**src/rtl/mapper_config_controller.sv**
```systemverilog
// Mapper configuration register block.
// CPU writes to $5000-$5FFF (mirrored every 8 bytes) stage values into a shadow
// copy of every field. A control write (index 7) commits the shadow to the
// outputs and can lock the block. A two-byte key ($A5 then $5A to index 7)
// unlocks it again. Unlocking never commits.
module mapper_config_controller #(
    parameter logic [6:0] RESET_PRG_MASK = 7'h78,
    parameter logic [4:0] RESET_MAPPER   = 5'd0
) (
    input  logic        m2,
    input  logic        reset,
    input  logic        romsel,
    input  logic        cpu_rw_in,
    input  logic [14:0] cpu_addr_in,
    input  logic [7:0]  cpu_data_in,
    output logic [12:0] cpu_base,
    output logic [6:0]  prg_mask,
    output logic [4:0]  chr_mask,
    output logic [1:0]  sram_page,
    output logic [4:0]  flags,
    output logic [4:0]  mapper_select,
    output logic        locked,
    output logic        pending
);

    typedef enum logic [1:0] {
        ST_UNLOCKED = 2'd0,
        ST_LOCKED   = 2'd1,
        ST_KEY1     = 2'd2
    } state_t;

    localparam logic [7:0] KEY_FIRST  = 8'hA5;
    localparam logic [7:0] KEY_SECOND = 8'h5A;

    state_t state;
    state_t state_next;

    // Shadow copy of every configurable field.
    logic [12:0] sh_cpu_base;
    logic [6:0]  sh_prg_mask;
    logic [4:0]  sh_chr_mask;
    logic [1:0]  sh_sram_page;
    logic [4:0]  sh_flags;
    logic [4:0]  sh_mapper;

    logic        cfg_wr;
    logic        ctrl_wr;
    logic [2:0]  reg_idx;
    logic        shadow_we;
    logic        commit_en;
    logic        pending_set;

    // Only A2..A0 select a register; A11..A3 are mirrored and deliberately ignored.
    logic unused_addr_bits;
    assign unused_addr_bits = ^cpu_addr_in[11:3];

    assign cfg_wr  = romsel && !cpu_rw_in && (cpu_addr_in[14:12] == 3'b101);
    assign reg_idx = cpu_addr_in[2:0];
    assign ctrl_wr = cfg_wr && (reg_idx == 3'd7);

    assign locked  = (state != ST_UNLOCKED);

    // Lock state register.
    always_ff @(posedge m2 or posedge reset) begin
        if (reset) begin
            state <= ST_UNLOCKED;
        end else begin
            state <= state_next;
        end
    end

    // Next-state decode plus shadow/commit strobes; key writes never act as control writes.
    always_comb begin
        state_next  = state;
        shadow_we   = 1'b0;
        commit_en   = 1'b0;
        pending_set = 1'b0;
        case (state)
            ST_UNLOCKED: begin
                if (cfg_wr && !ctrl_wr) begin
                    shadow_we   = 1'b1;
                    pending_set = 1'b1;
                end
                if (ctrl_wr) begin
                    commit_en = cpu_data_in[0];
                    if (cpu_data_in[7]) begin
                        state_next = ST_LOCKED;
                    end
                end
            end
            ST_LOCKED: begin
                if (ctrl_wr && (cpu_data_in == KEY_FIRST)) begin
                    state_next = ST_KEY1;
                end
            end
            ST_KEY1: begin
                if (cfg_wr) begin
                    if (ctrl_wr && (cpu_data_in == KEY_SECOND)) begin
                        state_next = ST_UNLOCKED;
                    end else begin
                        state_next = ST_LOCKED;
                    end
                end
            end
            default: begin
                state_next = ST_UNLOCKED;
            end
        endcase
    end

    // Shadow field updates, one register index per write.
    always_ff @(posedge m2 or posedge reset) begin
        if (reset) begin
            sh_cpu_base  <= 13'd0;
            sh_prg_mask  <= RESET_PRG_MASK;
            sh_chr_mask  <= 5'd0;
            sh_sram_page <= 2'd0;
            sh_flags     <= 5'd0;
            sh_mapper    <= RESET_MAPPER;
        end else if (shadow_we) begin
            case (reg_idx)
                3'd0: sh_cpu_base[12:5] <= cpu_data_in;
                3'd1: sh_cpu_base[4:0]  <= cpu_data_in[4:0];
                3'd2: sh_prg_mask       <= cpu_data_in[6:0];
                3'd3: sh_chr_mask       <= cpu_data_in[4:0];
                3'd4: begin
                    // {four_screen, map_rom_on_6000, sram_enabled} land in flags[2:0].
                    sh_flags[2:0] <= cpu_data_in[4:2];
                    sh_sram_page  <= cpu_data_in[1:0];
                end
                3'd5: sh_flags[4:3]     <= cpu_data_in[1:0];
                3'd6: sh_mapper         <= cpu_data_in[4:0];
                default: begin
                end
            endcase
        end
    end

    // Committed outputs: copied from the shadow on a commit, otherwise held.
    always_ff @(posedge m2 or posedge reset) begin
        if (reset) begin
            cpu_base      <= 13'd0;
            prg_mask      <= RESET_PRG_MASK;
            chr_mask      <= 5'd0;
            sram_page     <= 2'd0;
            flags         <= 5'd0;
            mapper_select <= RESET_MAPPER;
        end else if (commit_en) begin
            cpu_base      <= sh_cpu_base;
            prg_mask      <= sh_prg_mask;
            chr_mask      <= sh_chr_mask;
            sram_page     <= sh_sram_page;
            flags         <= sh_flags;
            mapper_select <= sh_mapper;
        end
    end

    // Pending marks shadow contents that differ from what was last committed.
    always_ff @(posedge m2 or posedge reset) begin
        if (reset) begin
            pending <= 1'b0;
        end else if (commit_en) begin
            pending <= 1'b0;
        end else if (pending_set) begin
            pending <= 1'b1;
        end
    end

endmodule

```
**config.mk**
```make
export PLATFORM = ihp-sg13g2
export DESIGN_NAME = mapper_config_controller
export DESIGN_NICKNAME = d
export VERILOG_FILES = /design/src/rtl/mapper_config_controller.sv
export SDC_FILE = /design/constraint.sdc
export NUM_CORES = 1
export LEC_CHECK = 0
export BUFFER_PORTS_ARGS = -buffer_cell sg13g2_buf_2
export CAP_MARGIN = 40
export CORE_MARGIN = 20
export CORE_UTILIZATION = 43
export CTS_CLUSTER_DIAMETER = 30
export CTS_CLUSTER_SIZE = 4
export DETAILED_ROUTE_END_ITERATION = 16
export PLACE_DENSITY = 0.74
export SYNTH_ARGS = -nofsm -noshare
export SYNTH_HDL_FRONTEND = slang
export SYNTH_SLANG_ARGS = --single-unit
```
**constraint.sdc**
```tcl
create_clock -name m2 -period 2.4 [get_ports m2]
set_clock_uncertainty 0.05 [all_clocks]
set_input_delay 0.24 -clock m2 [delete_from_list [all_inputs] [get_ports m2]]
set_output_delay 0.24 -clock m2 [all_outputs]
set_load 0.05 [all_outputs]
```
Word level (Yosys, flattened, before mapping)
Cells that the tools add are included.

operators by class
  reduce and logical (&&, ||, !) cells = 20
  equal/unequal tests = 16
  mux-type cells = 12

operator list
  kind                                           count
  == test 3 bit, second input constant           5
  AND reduction 2 bit                            7
  == test 8 x 7 -> 1 bit, second input constant  1
  == test 8 bit, second input constant           1
  2-to-1 mux 2 bit                               4
  != test 2 bit, second input constant           4
  2-to-1 mux 1 bit                               7
  == test 3 x 2 -> 1 bit, second input constant  2
  logical AND 1 bit                              6
  one-hot mux 2 bit (3 select lines)             1
  AND reduction 4 bit                            1
  nonzero test 2 bit                             2
  == test 3 x 1 -> 1 bit, second input constant  1
  logical NOT 3 bit                              1
  == test 2 x 1 -> 1 bit, second input constant  1
  == test 2 bit, second input constant           1
  logical NOT 1 bit                              2
  logical NOT 2 bit                              1

storage, ports and cells
  bits in registers = 77
  logic and storage cells = 64
  input port bits = 27

Longest topological paths before layout
Gate-level depths: netlist of the first run.

  depth in word-level cells = 10
  depth in mapped cells = 7

Least setup slack after synthesis of the first run
Ideal clock, no wire load.

  path type = input-to-reg
  start point = input port romsel
  end point = register sh_cpu_base[5]
  stages = 6
  buffers on the path = 1
  data arrival time = 1088 ps
  required time = 2228 ps
  slack = 1140 ps
  cell sequence = and2_1 and4_1 buf_8 nand2b_2 nor3_2 mux2_1

between the ends
  cells in the longest elaborated chain, start to end = 8

RTL lines
  element                                   line  source
  start, declared                           12    input logic romsel,
  logical AND 1 bit (*) (2 in a row)        57    assign cfg_wr = romsel && !cpu_rw_in && (cpu_addr_in[14:12] == 3'b101);
  logical AND 1 bit                         59    assign ctrl_wr = cfg_wr && (reg_idx == 3'd7);
  logical NOT 1 bit                         80    if (cfg_wr && !ctrl_wr) begin
  logical AND 1 bit (*)                     80
  2-to-1 mux 1 bit (*)                      80
  2-to-1 mux 1 bit (*)                      78    case (state)
  AND reduction 2 bit (no source line) (*)  --
  end signal, assigned                      122   3'd0: sh_cpu_base[12:5] <= cpu_data_in;
  end, declared                             39    logic [12:0] sh_cpu_base;

Mark *: on every way between the ends. The rest lies on a longest branch, timed or not.
A chain may end at the register's enable or synchronous reset.

Worst setup path after layout of the first run
  start point = register state[0]
  end point = register chr_mask[1]

between the ends
  cells in the longest elaborated chain, start to end = 2

RTL lines
  element                 line  source
  start, declared         35    state_t state;
  start signal, assigned  68    state <= state_next;
  logical NOT 2 bit       78
  2-to-1 mux 1 bit        78
  end signal, assigned    151   chr_mask <= sh_chr_mask;
  end, declared           18    output logic [4:0] chr_mask,

No other way between the ends.

==> results.json, run 1 <==
{
  "status": "finished with violations",
  "violations": "max-fanout violations",
  "syn_area_mm2": 0.00569,
  "yosysWarnings": 1,
  "synth.area.top_cells": "dfrbpq_1 66%, mux2_1 22%, buf_4 1.5%",
  "synth.largest_area_cell": "dfrbpq_1",
  "antenna_cells": 0,
  "clock_latency_ns": 0.33,
  "dieArea_mm2": 0.0240,
  "num_tap_cells": 0,
  "cts_buffer_depth": 2,
  "final_nets": 325,
  "viasPerCell": 6.17,
  "drv_fanout": 1,
  "vias": 1844,
  "area_delta_synth_final_pct": 16.5,
  "post-cts-setup-buffers": 0,
  "p_per_area_mw_per_mm2": 418,
  "critPathMostFrequentCell": "buf_1",
  "fill_cells": 681,
  "max_freq_ghz": 0.665,
  "cts_num_sinks": 77,
  "rows": 29,
  "netlist.area_leader.share_pct": 66.3,
  "gp_congestion": 0.510,
  "htree_levels": 4,
  "grt_pass1_wl_mm": 14.5,
  "cp.arrival_ns": 1.67,
  "syn_area_per_cell_um2": 26.8,
  "p_int_mw": 2.36,
  "cp-end-kind": "flop",
  "dr.pass1.iters": 4,
  "cts_inserted_buffers": 17,
  "timing.critical_path.buf_inv": 2,
  "p_leak_nw": 412,
  "min_path_type": "in -> reg",
  "grt_pass1_vias": 2035,
  "core_mm2": 0.0126,
  "cp.required_ns": 2.56,
  "dp_hpwl_mm": 7.10,
  "power_switching_mw": 0.402,
  "cp_slowest_stage_delay_ns": 0.26,
  "irDropWorstVdd_uv": 5750,
  "syn_nets": 239,
  "syn_inst": 212,
  "drc_errors": 0,
  "cts-root-buf": "buf_4",
  "initial_utilization_pct": 45.2,
  "cts_tree": "built",
  "path_cells": "nor2_2 -> and4_1 -> nand3_1 -> buf_1 -> buf_1 -> mux2_1",
  "crit_type": "reg -> reg",
  "rsz0062_at_grt": "false",
  "holdBufCountCts": 0,
  "die_x_um": 155,
  "fin_crit_ns": 1.50,
  "cpMaxStageDelayCell": "and4_1",
  "ys_ff_latch": 77,
  "gr-total-overflow": 0,
  "final_common_cell": "dfrbpq_1",
  "period_share_pct": 62.7,
  "layout_common_cells": "77 x dfrbpq_1, 70 x mux2_1, 58 x buf_2",
  "cp_top_family": "simple AND/OR/NAND/NOR gates",
  "synth_cell_types": 26,
  "p_sw_share_pct": 14.5,
  "wirelength_mm": 9.38,
  "pwr-share-seq_pct": 66.3,
  "io_buffers": 56,
  "fin_tns_setup_ns": 0,
  "finalMaxSlewViolations": 0,
  "dr.first_iter.drc_count": 76,
  "die_h_um": 155,
  "fin_cells": 299,
  "grt_use_total_pct": 5.60,
  "setup_violations": 0,
  "avgRoutedWirePerCell_um": 31.4,
  "tightest_slew_ns": 0.386,
  "pin_count": 66,
  "combinationalPowerShare_pct": 3.9,
  "cts_resized": 0,
  "critPathMaxFanout": 8,
  "antenna_left": 0,
  "grt_max_degree": 17,
  "yosysSeqAreaShare_pct": 66.3,
  "finalHoldViolations": 0,
  "clkPwrFrac_pct": 29.8,
  "startpoint_type": "flop",
  "drive_above_1_share_pct": 27.4,
  "place_inst": 279,
  "max_slew_margin_pct": 84.6,
  "cap_violations": 0,
  "antenna_found_initial": 0,
  "path_clk_slew_ns": 0.03
}
## worst register-to-register path: stages (launching register included)
cell and delay [ns]:
dfrbpq_1 0.23, nor2_2 0.07, and4_1 0.26, nand3_1 0.21, buf_1 0.19, buf_1 0.20, mux2_1 0.17
## registers in the layout, summed over array words and instances, names as in the netlist, 5 cells and up
signal and count:
chr_mask 5, cpu_base 13, flags 5, mapper_select 5, prg_mask 7, sh_chr_mask 5
sh_cpu_base 13, sh_flags 5, sh_mapper 5, sh_prg_mask 7
## power groups by stage
stage | clock (mW) | combinational, mW | sequential [mW]
floorplan | 0 | 0.0565 | 1.86
global placement | 0 | 0.106 | 1.85
detailed placement | 0 | 0.109 | 1.85
global route | 0.891 | 0.117 | 1.84
finish | 0.825 | 0.108 | 1.83
CTS | 0.840 | 0.109 | 1.83
## through the flow
step / area, um2 / power [mW] / worst slack (ns) / utilization, % / hold slack, ns
floorplan: 5690 / 1.92 / 0.564 / - / 0.212
global route: 6630 / 2.85 / 0.750 / 52.7 / 0.0129
CTS: 6630 / 2.78 / 0.855 / 52.7 / 0.0210
detailed placement: 6220 / 1.96 / 0.808 / 49.4 / 0.228
global placement: 6220 / 1.96 / 0.828 / 49.4 / 0.223
finish: 6630 / 2.77 / 0.896 / 52.7 / 0.0309
## per-layer routing
| metal | vias to the layer above | routed length, um | GRT usage, % |
|---|---|---|---|
| Metal1 | 976 | - | - |
| Metal2 | 853 | 4920 | 13.6 |
| Metal3 | 15 | 4390 | 9.33 |
| Metal4 | 0 | 67 | 0 |
| Metal5 | - | 0 | 0 |
## synth_stat cells
library cell and instances:
nand2b_1 2, and3_1 2, a21oi_1 2, nor4_1 1
a21o_1 2, mux2_1 70, nand3_1 2, buf_8 1
and4_1 2, nor2_1 2, and4_2 1, nand2_1 10
nor3_2 1, inv_1 8, nand4_1 1, buf_4 6
dfrbpq_1 77, or3_1 1, nor2b_1 2, nor2_2 4
and2_1 2, nand3b_1 1, nand2b_2 1, nor3_1 1
buf_1 3, o21ai_1 7
## final cells by class
type,count,area [um2],area share (%)
flip-flops and latches,77,3770,56.9
multi-input cells,117,1740,26.2
repair buffers,77,664,10.0
clock buffers,17,392,5.91
inverters,8,43.5,0.657
clock inverters,3,16.3,0.246
## cells by family after synthesis
| group | synth area share [%] |
|---|---|
| AOI/OAI and AO/OA | 1.88 |
| buffers and inverters | 3.10 |
| DFF | 66.3 |
| muxes | 22.3 |
| and+or+nand+nor | 6.35 |
## path summary, 6_finish.rpt
check                               start        endpoint  slack [ns]  cells past startpoint
min in group asynchronous           reset     cpu_base[2]        0.21                      2
max in group asynchronous           reset    sh_mapper[0]        1.50                      5
max reg2reg                      state[0]     chr_mask[1]        0.90                      6
max                              state[0]     chr_mask[1]        0.90                      6
min                        cpu_data_in[5]  sh_prg_mask[5]        0.03                      2
min reg2reg                sh_prg_mask[5]  sh_prg_mask[5]        0.23                      2
No activity file was read; power rests on OpenSTA's default activity.
==> run 2, diff against run 1 <==
==> constraint.sdc (replaced) <==
create_clock -name m2 -period 1.6 [get_ports m2]
set_clock_uncertainty 0.05 [all_clocks]
set_input_delay 0.16 -clock m2 [delete_from_list [all_inputs] [get_ports m2]]
set_output_delay 0.16 -clock m2 [all_outputs]
set_load 0.05 [all_outputs]
==> run 2 against run 1 <==
Compared with the run above: the flow still finishes with violations (max-fanout violations); clock power increased by 50%; sequential power is 50% higher; utilization up 0.89 points; combinational power grew 56%; sequential cell count did not move; hold slack lost 0.0088 ns; non-clock buffer count is 9 higher; global-route usage shrank 0.22 points; critical endpoint is now sram_page[1]; highest routed layer unchanged.
==> results.json, run 2 (synthesized netlist as in run 1, its figures left out) <==
{
  "min_path_type": "in -> reg",
  "drc_errors": 0,
  "core_mm2": 0.0126,
  "wirelength_mm": 9.00,
  "min_to": "sh_prg_mask[4]",
  "setup_violations": 0,
  "max_freq_ghz": 0.723,
  "largestRegisters": "cpu_base x13, sh_cpu_base x13",
  "htree_levels": 4,
  "vias": 1803,
  "critPathMaxFanout": 7,
  "grt_use_total_pct": 5.39,
  "grt_max_degree": 17,
  "rsz0062_at_grt": "false",
  "rows": 29,
  "cts_buffer_depth": 2,
  "path_clk_slew_ns": 0.03,
  "startpoint_type": "flop",
  "status": "finished with violations",
  "post-cts-setup-buffers": 0,
  "cts-root-buf": "buf_4",
  "grt_pass1_vias": 2062,
  "fin_tns_setup_ns": 0,
  "finalHoldViolations": 0,
  "antenna_found_initial": 0,
  "die_h_um": 155,
  "crit_type": "reg -> reg",
  "avgRoutedWirePerCell_um": 29.2,
  "cp.required_ns": 1.77,
  "num_tap_cells": 0,
  "grt_pass1_wl_mm": 13.5,
  "layout_common_cells": "77 x dfrbpq_1, 70 x mux2_1, 59 x buf_2",
  "timing.critical_path.buf_inv": 2,
  "hold_depth": 2,
  "path_cells": "nor2_2 -> and4_1 -> nand3_1 -> buf_4 -> buf_1 -> mux2_1",
  "min_from": "cpu_data_in[4]",
  "area_delta_synth_final_pct": 18.5,
  "dp_hpwl_mm": 6.79,
  "final_nets": 334,
  "antenna_cells": 0,
  "p_leak_nw": 414,
  "fin_crit_ns": 1.38,
  "cts_inserted_buffers": 17,
  "gr-total-overflow": 0,
  "cts_tree": "built",
  "irDropWorstVdd_uv": 25300,
  "max_slew_margin_pct": 87.7,
  "cp_top_family": "simple AND/OR/NAND/NOR gates",
  "wl_metal2_mm": 4.61,
  "initial_utilization_pct": 45.2,
  "clock_latency_ns": 0.34,
  "period_share_pct": 86.4,
  "finalMaxSlewViolations": 0,
  "antenna_left": 0,
  "fill_cells": 648,
  "cap_violations": 0,
  "final_common_cell": "dfrbpq_1",
  "cp.arrival_ns": 1.55,
  "gp_congestion": 0.513,
  "drv_fanout": 1,
  "violations": "max-fanout violations",
  "die_x_um": 155,
  "r2r-start": "state[0]",
  "drive_above_1_share_pct": 27.6,
  "cp-end-kind": "flop",
  "rr_worst_depth": 6,
  "dieArea_mm2": 0.0240,
  "design_area_mm2": 0.00674,
  "viasPerCell": 5.85,
  "ff2ff_setup_slack_ns": 0.22,
  "dr.pass1.iters": 4,
  "dr.first_iter.drc_count": 21,
  "multi_input_area_mm2": 0.00174,
  "tightest_slew_ns": 0.308,
  "seq_area_mm2": 0.00377,
  "cpMaxStageDelayCell": "and4_1",
  "route.metal4.wl_um": 34,
  "io_buffers": 56,
  "cp_slowest_stage_delay_ns": 0.28,
  "p_per_area_mw_per_mm2": 617,
  "r2r-end": "sram_page[1]",
  "cts_num_sinks": 77,
  "pin_count": 66,
  "place_area_mm2": 0.00627,
  "wl_metal3_mm": 4.35
}
-- run 2: changes by cell type in the layout (fill, tap and decap cells not counted) --
cell           delta
inv_1             -1
buf_4             +1
buf_1             +3
dlygate4sd3_1     +4
inv_2             +1
buf_2             +1
-- run 2: final cells by class --
cell class / count / share of cell area (%)
flip-flops and latches: 77 / 56.0
multi-input cells: 117 / 25.8
repair buffers: 86 / 11.5
clock buffers: 17 / 5.82
inverters: 8 / 0.673
clock inverters: 3 / 0.242
-- run 2: per-layer routing --
layer	up-vias	GRT usage, %	part of all wire [%]
Metal1	996	-	-
Metal2	801	12.6	51
Metal3	6	9.30	48
Metal4	0	0	0.38
Metal5	-	0	0
-- run 2: per-stage QoR --
stage	worst slack, ns	std cells	util [%]	hold slack (ns)	total power [mW]
global route	0.142	308	53.6	0.0130	4.27
global placement	0.267	284	49.8	0.221	2.94
detailed placement	0.229	284	49.8	0.227	2.94
floorplan	0.377	212	-	0.191	2.87
CTS	0.217	308	53.6	0.0182	4.18
finish	0.218	308	53.6	0.0221	4.16
-- run 2: report_power, final --
| group | internal, mW | switching, mW |
|---|---|---|
| combinational | 0.0752 | 0.0936 |
| sequential | 2.72 | 0.0288 |
| clock | 0.759 | 0.482 |
-- run 2: timing repair --
item                      in CTS  in global routing
hold buffers                   4                  0
hold endpoints to repair       5                  0
resized for setup              0                  0
-- run 2: worst max path at each step --
stage | start | end | depth (start not counted)
floorplan | state[0] | sh_cpu_base[5] | 6
global placement | state[0] | mapper_select[0] | 6
detailed placement | romsel | flags[1] | 7
CTS | state[0] | mapper_select[1] | 6
global route | state[1] | sh_prg_mask[6] | 6
finish | state[0] | sram_page[1] | 6
-- run 2: worst reg2reg max path, stage delays in order (launching register included) --
cell,delay (ns)
dfrbpq_1,0.23
nor2_2,0.07
and4_1,0.28
nand3_1,0.15
buf_4,0.14
buf_1,0.17
mux2_1,0.17
==> run 3, diff against run 2 <==
==> constraint.sdc (replaced) <==
create_clock -name m2 -period 1.6 [get_ports m2]
set_clock_uncertainty 0.05 [all_clocks]
set_input_delay 0.24 -clock m2 [delete_from_list [all_inputs] [get_ports m2]]
set_output_delay 0.24 -clock m2 [all_outputs]
set_load 0.05 [all_outputs]
==> run 3 against run 2 <==
Compared with the run above: the flow still finishes with violations (max-fanout violations); highest routed layer unchanged; power is 0.28% lower; hold slack better by 0.0067 ns; largest cell class unchanged; cell count is 1.6% lower; first-iteration DRC count increased by 100%; setup slack improved by 0.011 ns.
==> results.json, run 3 (synthesized netlist as in run 1, its figures left out) <==
{
  "status": "finished with violations",
  "violations": "max-fanout violations",
  "rows": 29,
  "cp.required_ns": 1.76,
  "holdWs_ns": 0.0288,
  "area_delta_synth_final_pct": 17.4,
  "min_path_type": "in -> reg",
  "cp_slowest_stage_delay_ns": 0.28,
  "core_mm2": 0.0126,
  "timing.critical_path.buf_inv": 2,
  "grt_max_degree": 17,
  "finalMaxSlewViolations": 0,
  "max_slew_margin_pct": 90.7,
  "dp_hpwl_mm": 6.78,
  "htree_levels": 4,
  "path_clk_slew_ns": 0.03,
  "drc_errors": 0,
  "io_buffers": 56,
  "layout_common_cells": "77 x dfrbpq_1, 70 x mux2_1, 61 x buf_2",
  "wirelength_mm": 8.97,
  "p_sw_share_pct": 14.4,
  "cp.arrival_ns": 1.53,
  "rsz0062_at_grt": "false",
  "dieArea_mm2": 0.0240,
  "startpoint_type": "flop",
  "die_x_um": 155,
  "drv_fanout": 1,
  "cts_tree": "built",
  "p_int_mw": 3.55,
  "crit_type": "reg -> reg",
  "pwr-share-seq_pct": 66.3,
  "clkPwrFrac_pct": 29.7,
  "cts-root-buf": "buf_4",
  "cts_inserted_buffers": 17,
  "tightest_slew_ns": 0.233,
  "period_share_pct": 85.7,
  "grt_pass1_vias": 2074,
  "drive_above_1_share_pct": 29.0,
  "antenna_found_initial": 0,
  "gr-total-overflow": 0,
  "setup_violations": 0,
  "dr.first_iter.drc_count": 43,
  "fin_ws_ns": 0.229,
  "max_freq_ghz": 0.729,
  "cap_violations": 0,
  "final_common_cell": "dfrbpq_1",
  "wl_metal3_mm": 4.38,
  "post-cts-setup-buffers": 0,
  "pin_count": 66,
  "largestRegisters": "cpu_base x13, sh_cpu_base x13",
  "antenna_cells": 0,
  "cp-end-kind": "flop",
  "wl_metal2_mm": 4.57,
  "holdBufCountCts": 0,
  "dp_slack_ns": 0.183,
  "p_leak_nw": 412,
  "vias": 1796,
  "power_switching_mw": 0.598,
  "route.metal4.wl_um": 21,
  "cts_num_sinks": 77,
  "clock_latency_ns": 0.33,
  "final_core_util_pct": 53.1,
  "grt_pass1_wl_mm": 14.0,
  "die_h_um": 155,
  "avgRoutedWirePerCell_um": 29.6,
  "cts_buffer_depth": 2,
  "grt_use_total_pct": 5.44,
  "antenna_left": 0,
  "finalHoldViolations": 0,
  "critPathMaxFanout": 8,
  "dr.pass1.iters": 4,
  "fin_tns_setup_ns": 0,
  "cpMaxStageDelayCell": "and4_1",
  "final_nets": 329,
  "viasPerCell": 5.93,
  "path_cells": "nor2_2 -> and4_1 -> nand3_1 -> buf_4 -> buf_1 -> mux2_1",
  "cts_resized": 0,
  "num_tap_cells": 0,
  "irDropWorstVdd_uv": 6200,
  "combinationalPowerShare_pct": 3.9,
  "fin_crit_ns": 1.37,
  "p_per_area_mw_per_mm2": 621,
  "initial_utilization_pct": 45.2,
  "gp_congestion": 0.513,
  "cp_top_family": "simple AND/OR/NAND/NOR gates"
}
[run 3: changes by cell type in the layout (fill, tap and decap cells not counted), sizes merged]
cell and delta:
dlygate4sd3 -4, buf -1
[run 3: power groups by stage]
stage          logic [mW]  registers [mW]  clock network, mW
2_1_floorplan      0.0849            2.79                  0
3_3_place_gp        0.161            2.78                  0
3_5_place_dp        0.165            2.78                  0
4_1_cts             0.166            2.75               1.26
5_1_grt             0.179            2.75               1.33
6_report            0.164            2.75               1.23
[run 3: worst paths after layout]
kind / start / endpoint / slack (ns) / depth (start not counted)
setup / recovery: state[0] / cpu_base[0] / 0.23 / 6
hold / removal: cpu_data_in[6] / sh_prg_mask[6] / 0.03 / 2
setup reg to reg: state[0] / cpu_base[0] / 0.23 / 6
hold reg to reg: sh_prg_mask[6] / sh_prg_mask[6] / 0.23 / 2
max in group asynchronous: reset / flags[1] / 0.90 / 4
min in group asynchronous: reset / sh_cpu_base[10] / 0.13 / 2
[run 3: worst register-to-register path: stages, from the launching register on]
cell	delay (ns)
dfrbpq_1	0.23
nor2_2	0.08
and4_1	0.28
nand3_1	0.14
buf_4	0.13
buf_1	0.17
mux2_1	0.17
[run 3: final cells by class]
| type | instances | area, um2 |
|---|---|---|
| Fill cell | 672 | 5900 |
| Timing Repair Buffer | 81 | 713 |
| Inverter | 8 | 45.4 |
| Clock inverter | 3 | 16.3 |
| Multi-Input combinational cell | 117 | 1740 |
| Sequential cell | 77 | 3770 |
| Clock buffer | 17 | 392 |
[run 3: metal layers]
metal	track usage, %	share of wire, %	vias up
Metal1	-	-	980
Metal2	12.6	51	810
Metal3	9.46	49	6
Metal4	0	0.23	0
Metal5	0	0	-
[run 3: through the flow]
step                area, um2  cells  power [mW]
floorplan                5690    212        2.87
global placement         6270    283        2.94
detailed placement       6270    283        2.94
CTS                      6680    303        4.17
global route             6680    303        4.27
finish                   6680    303        4.15
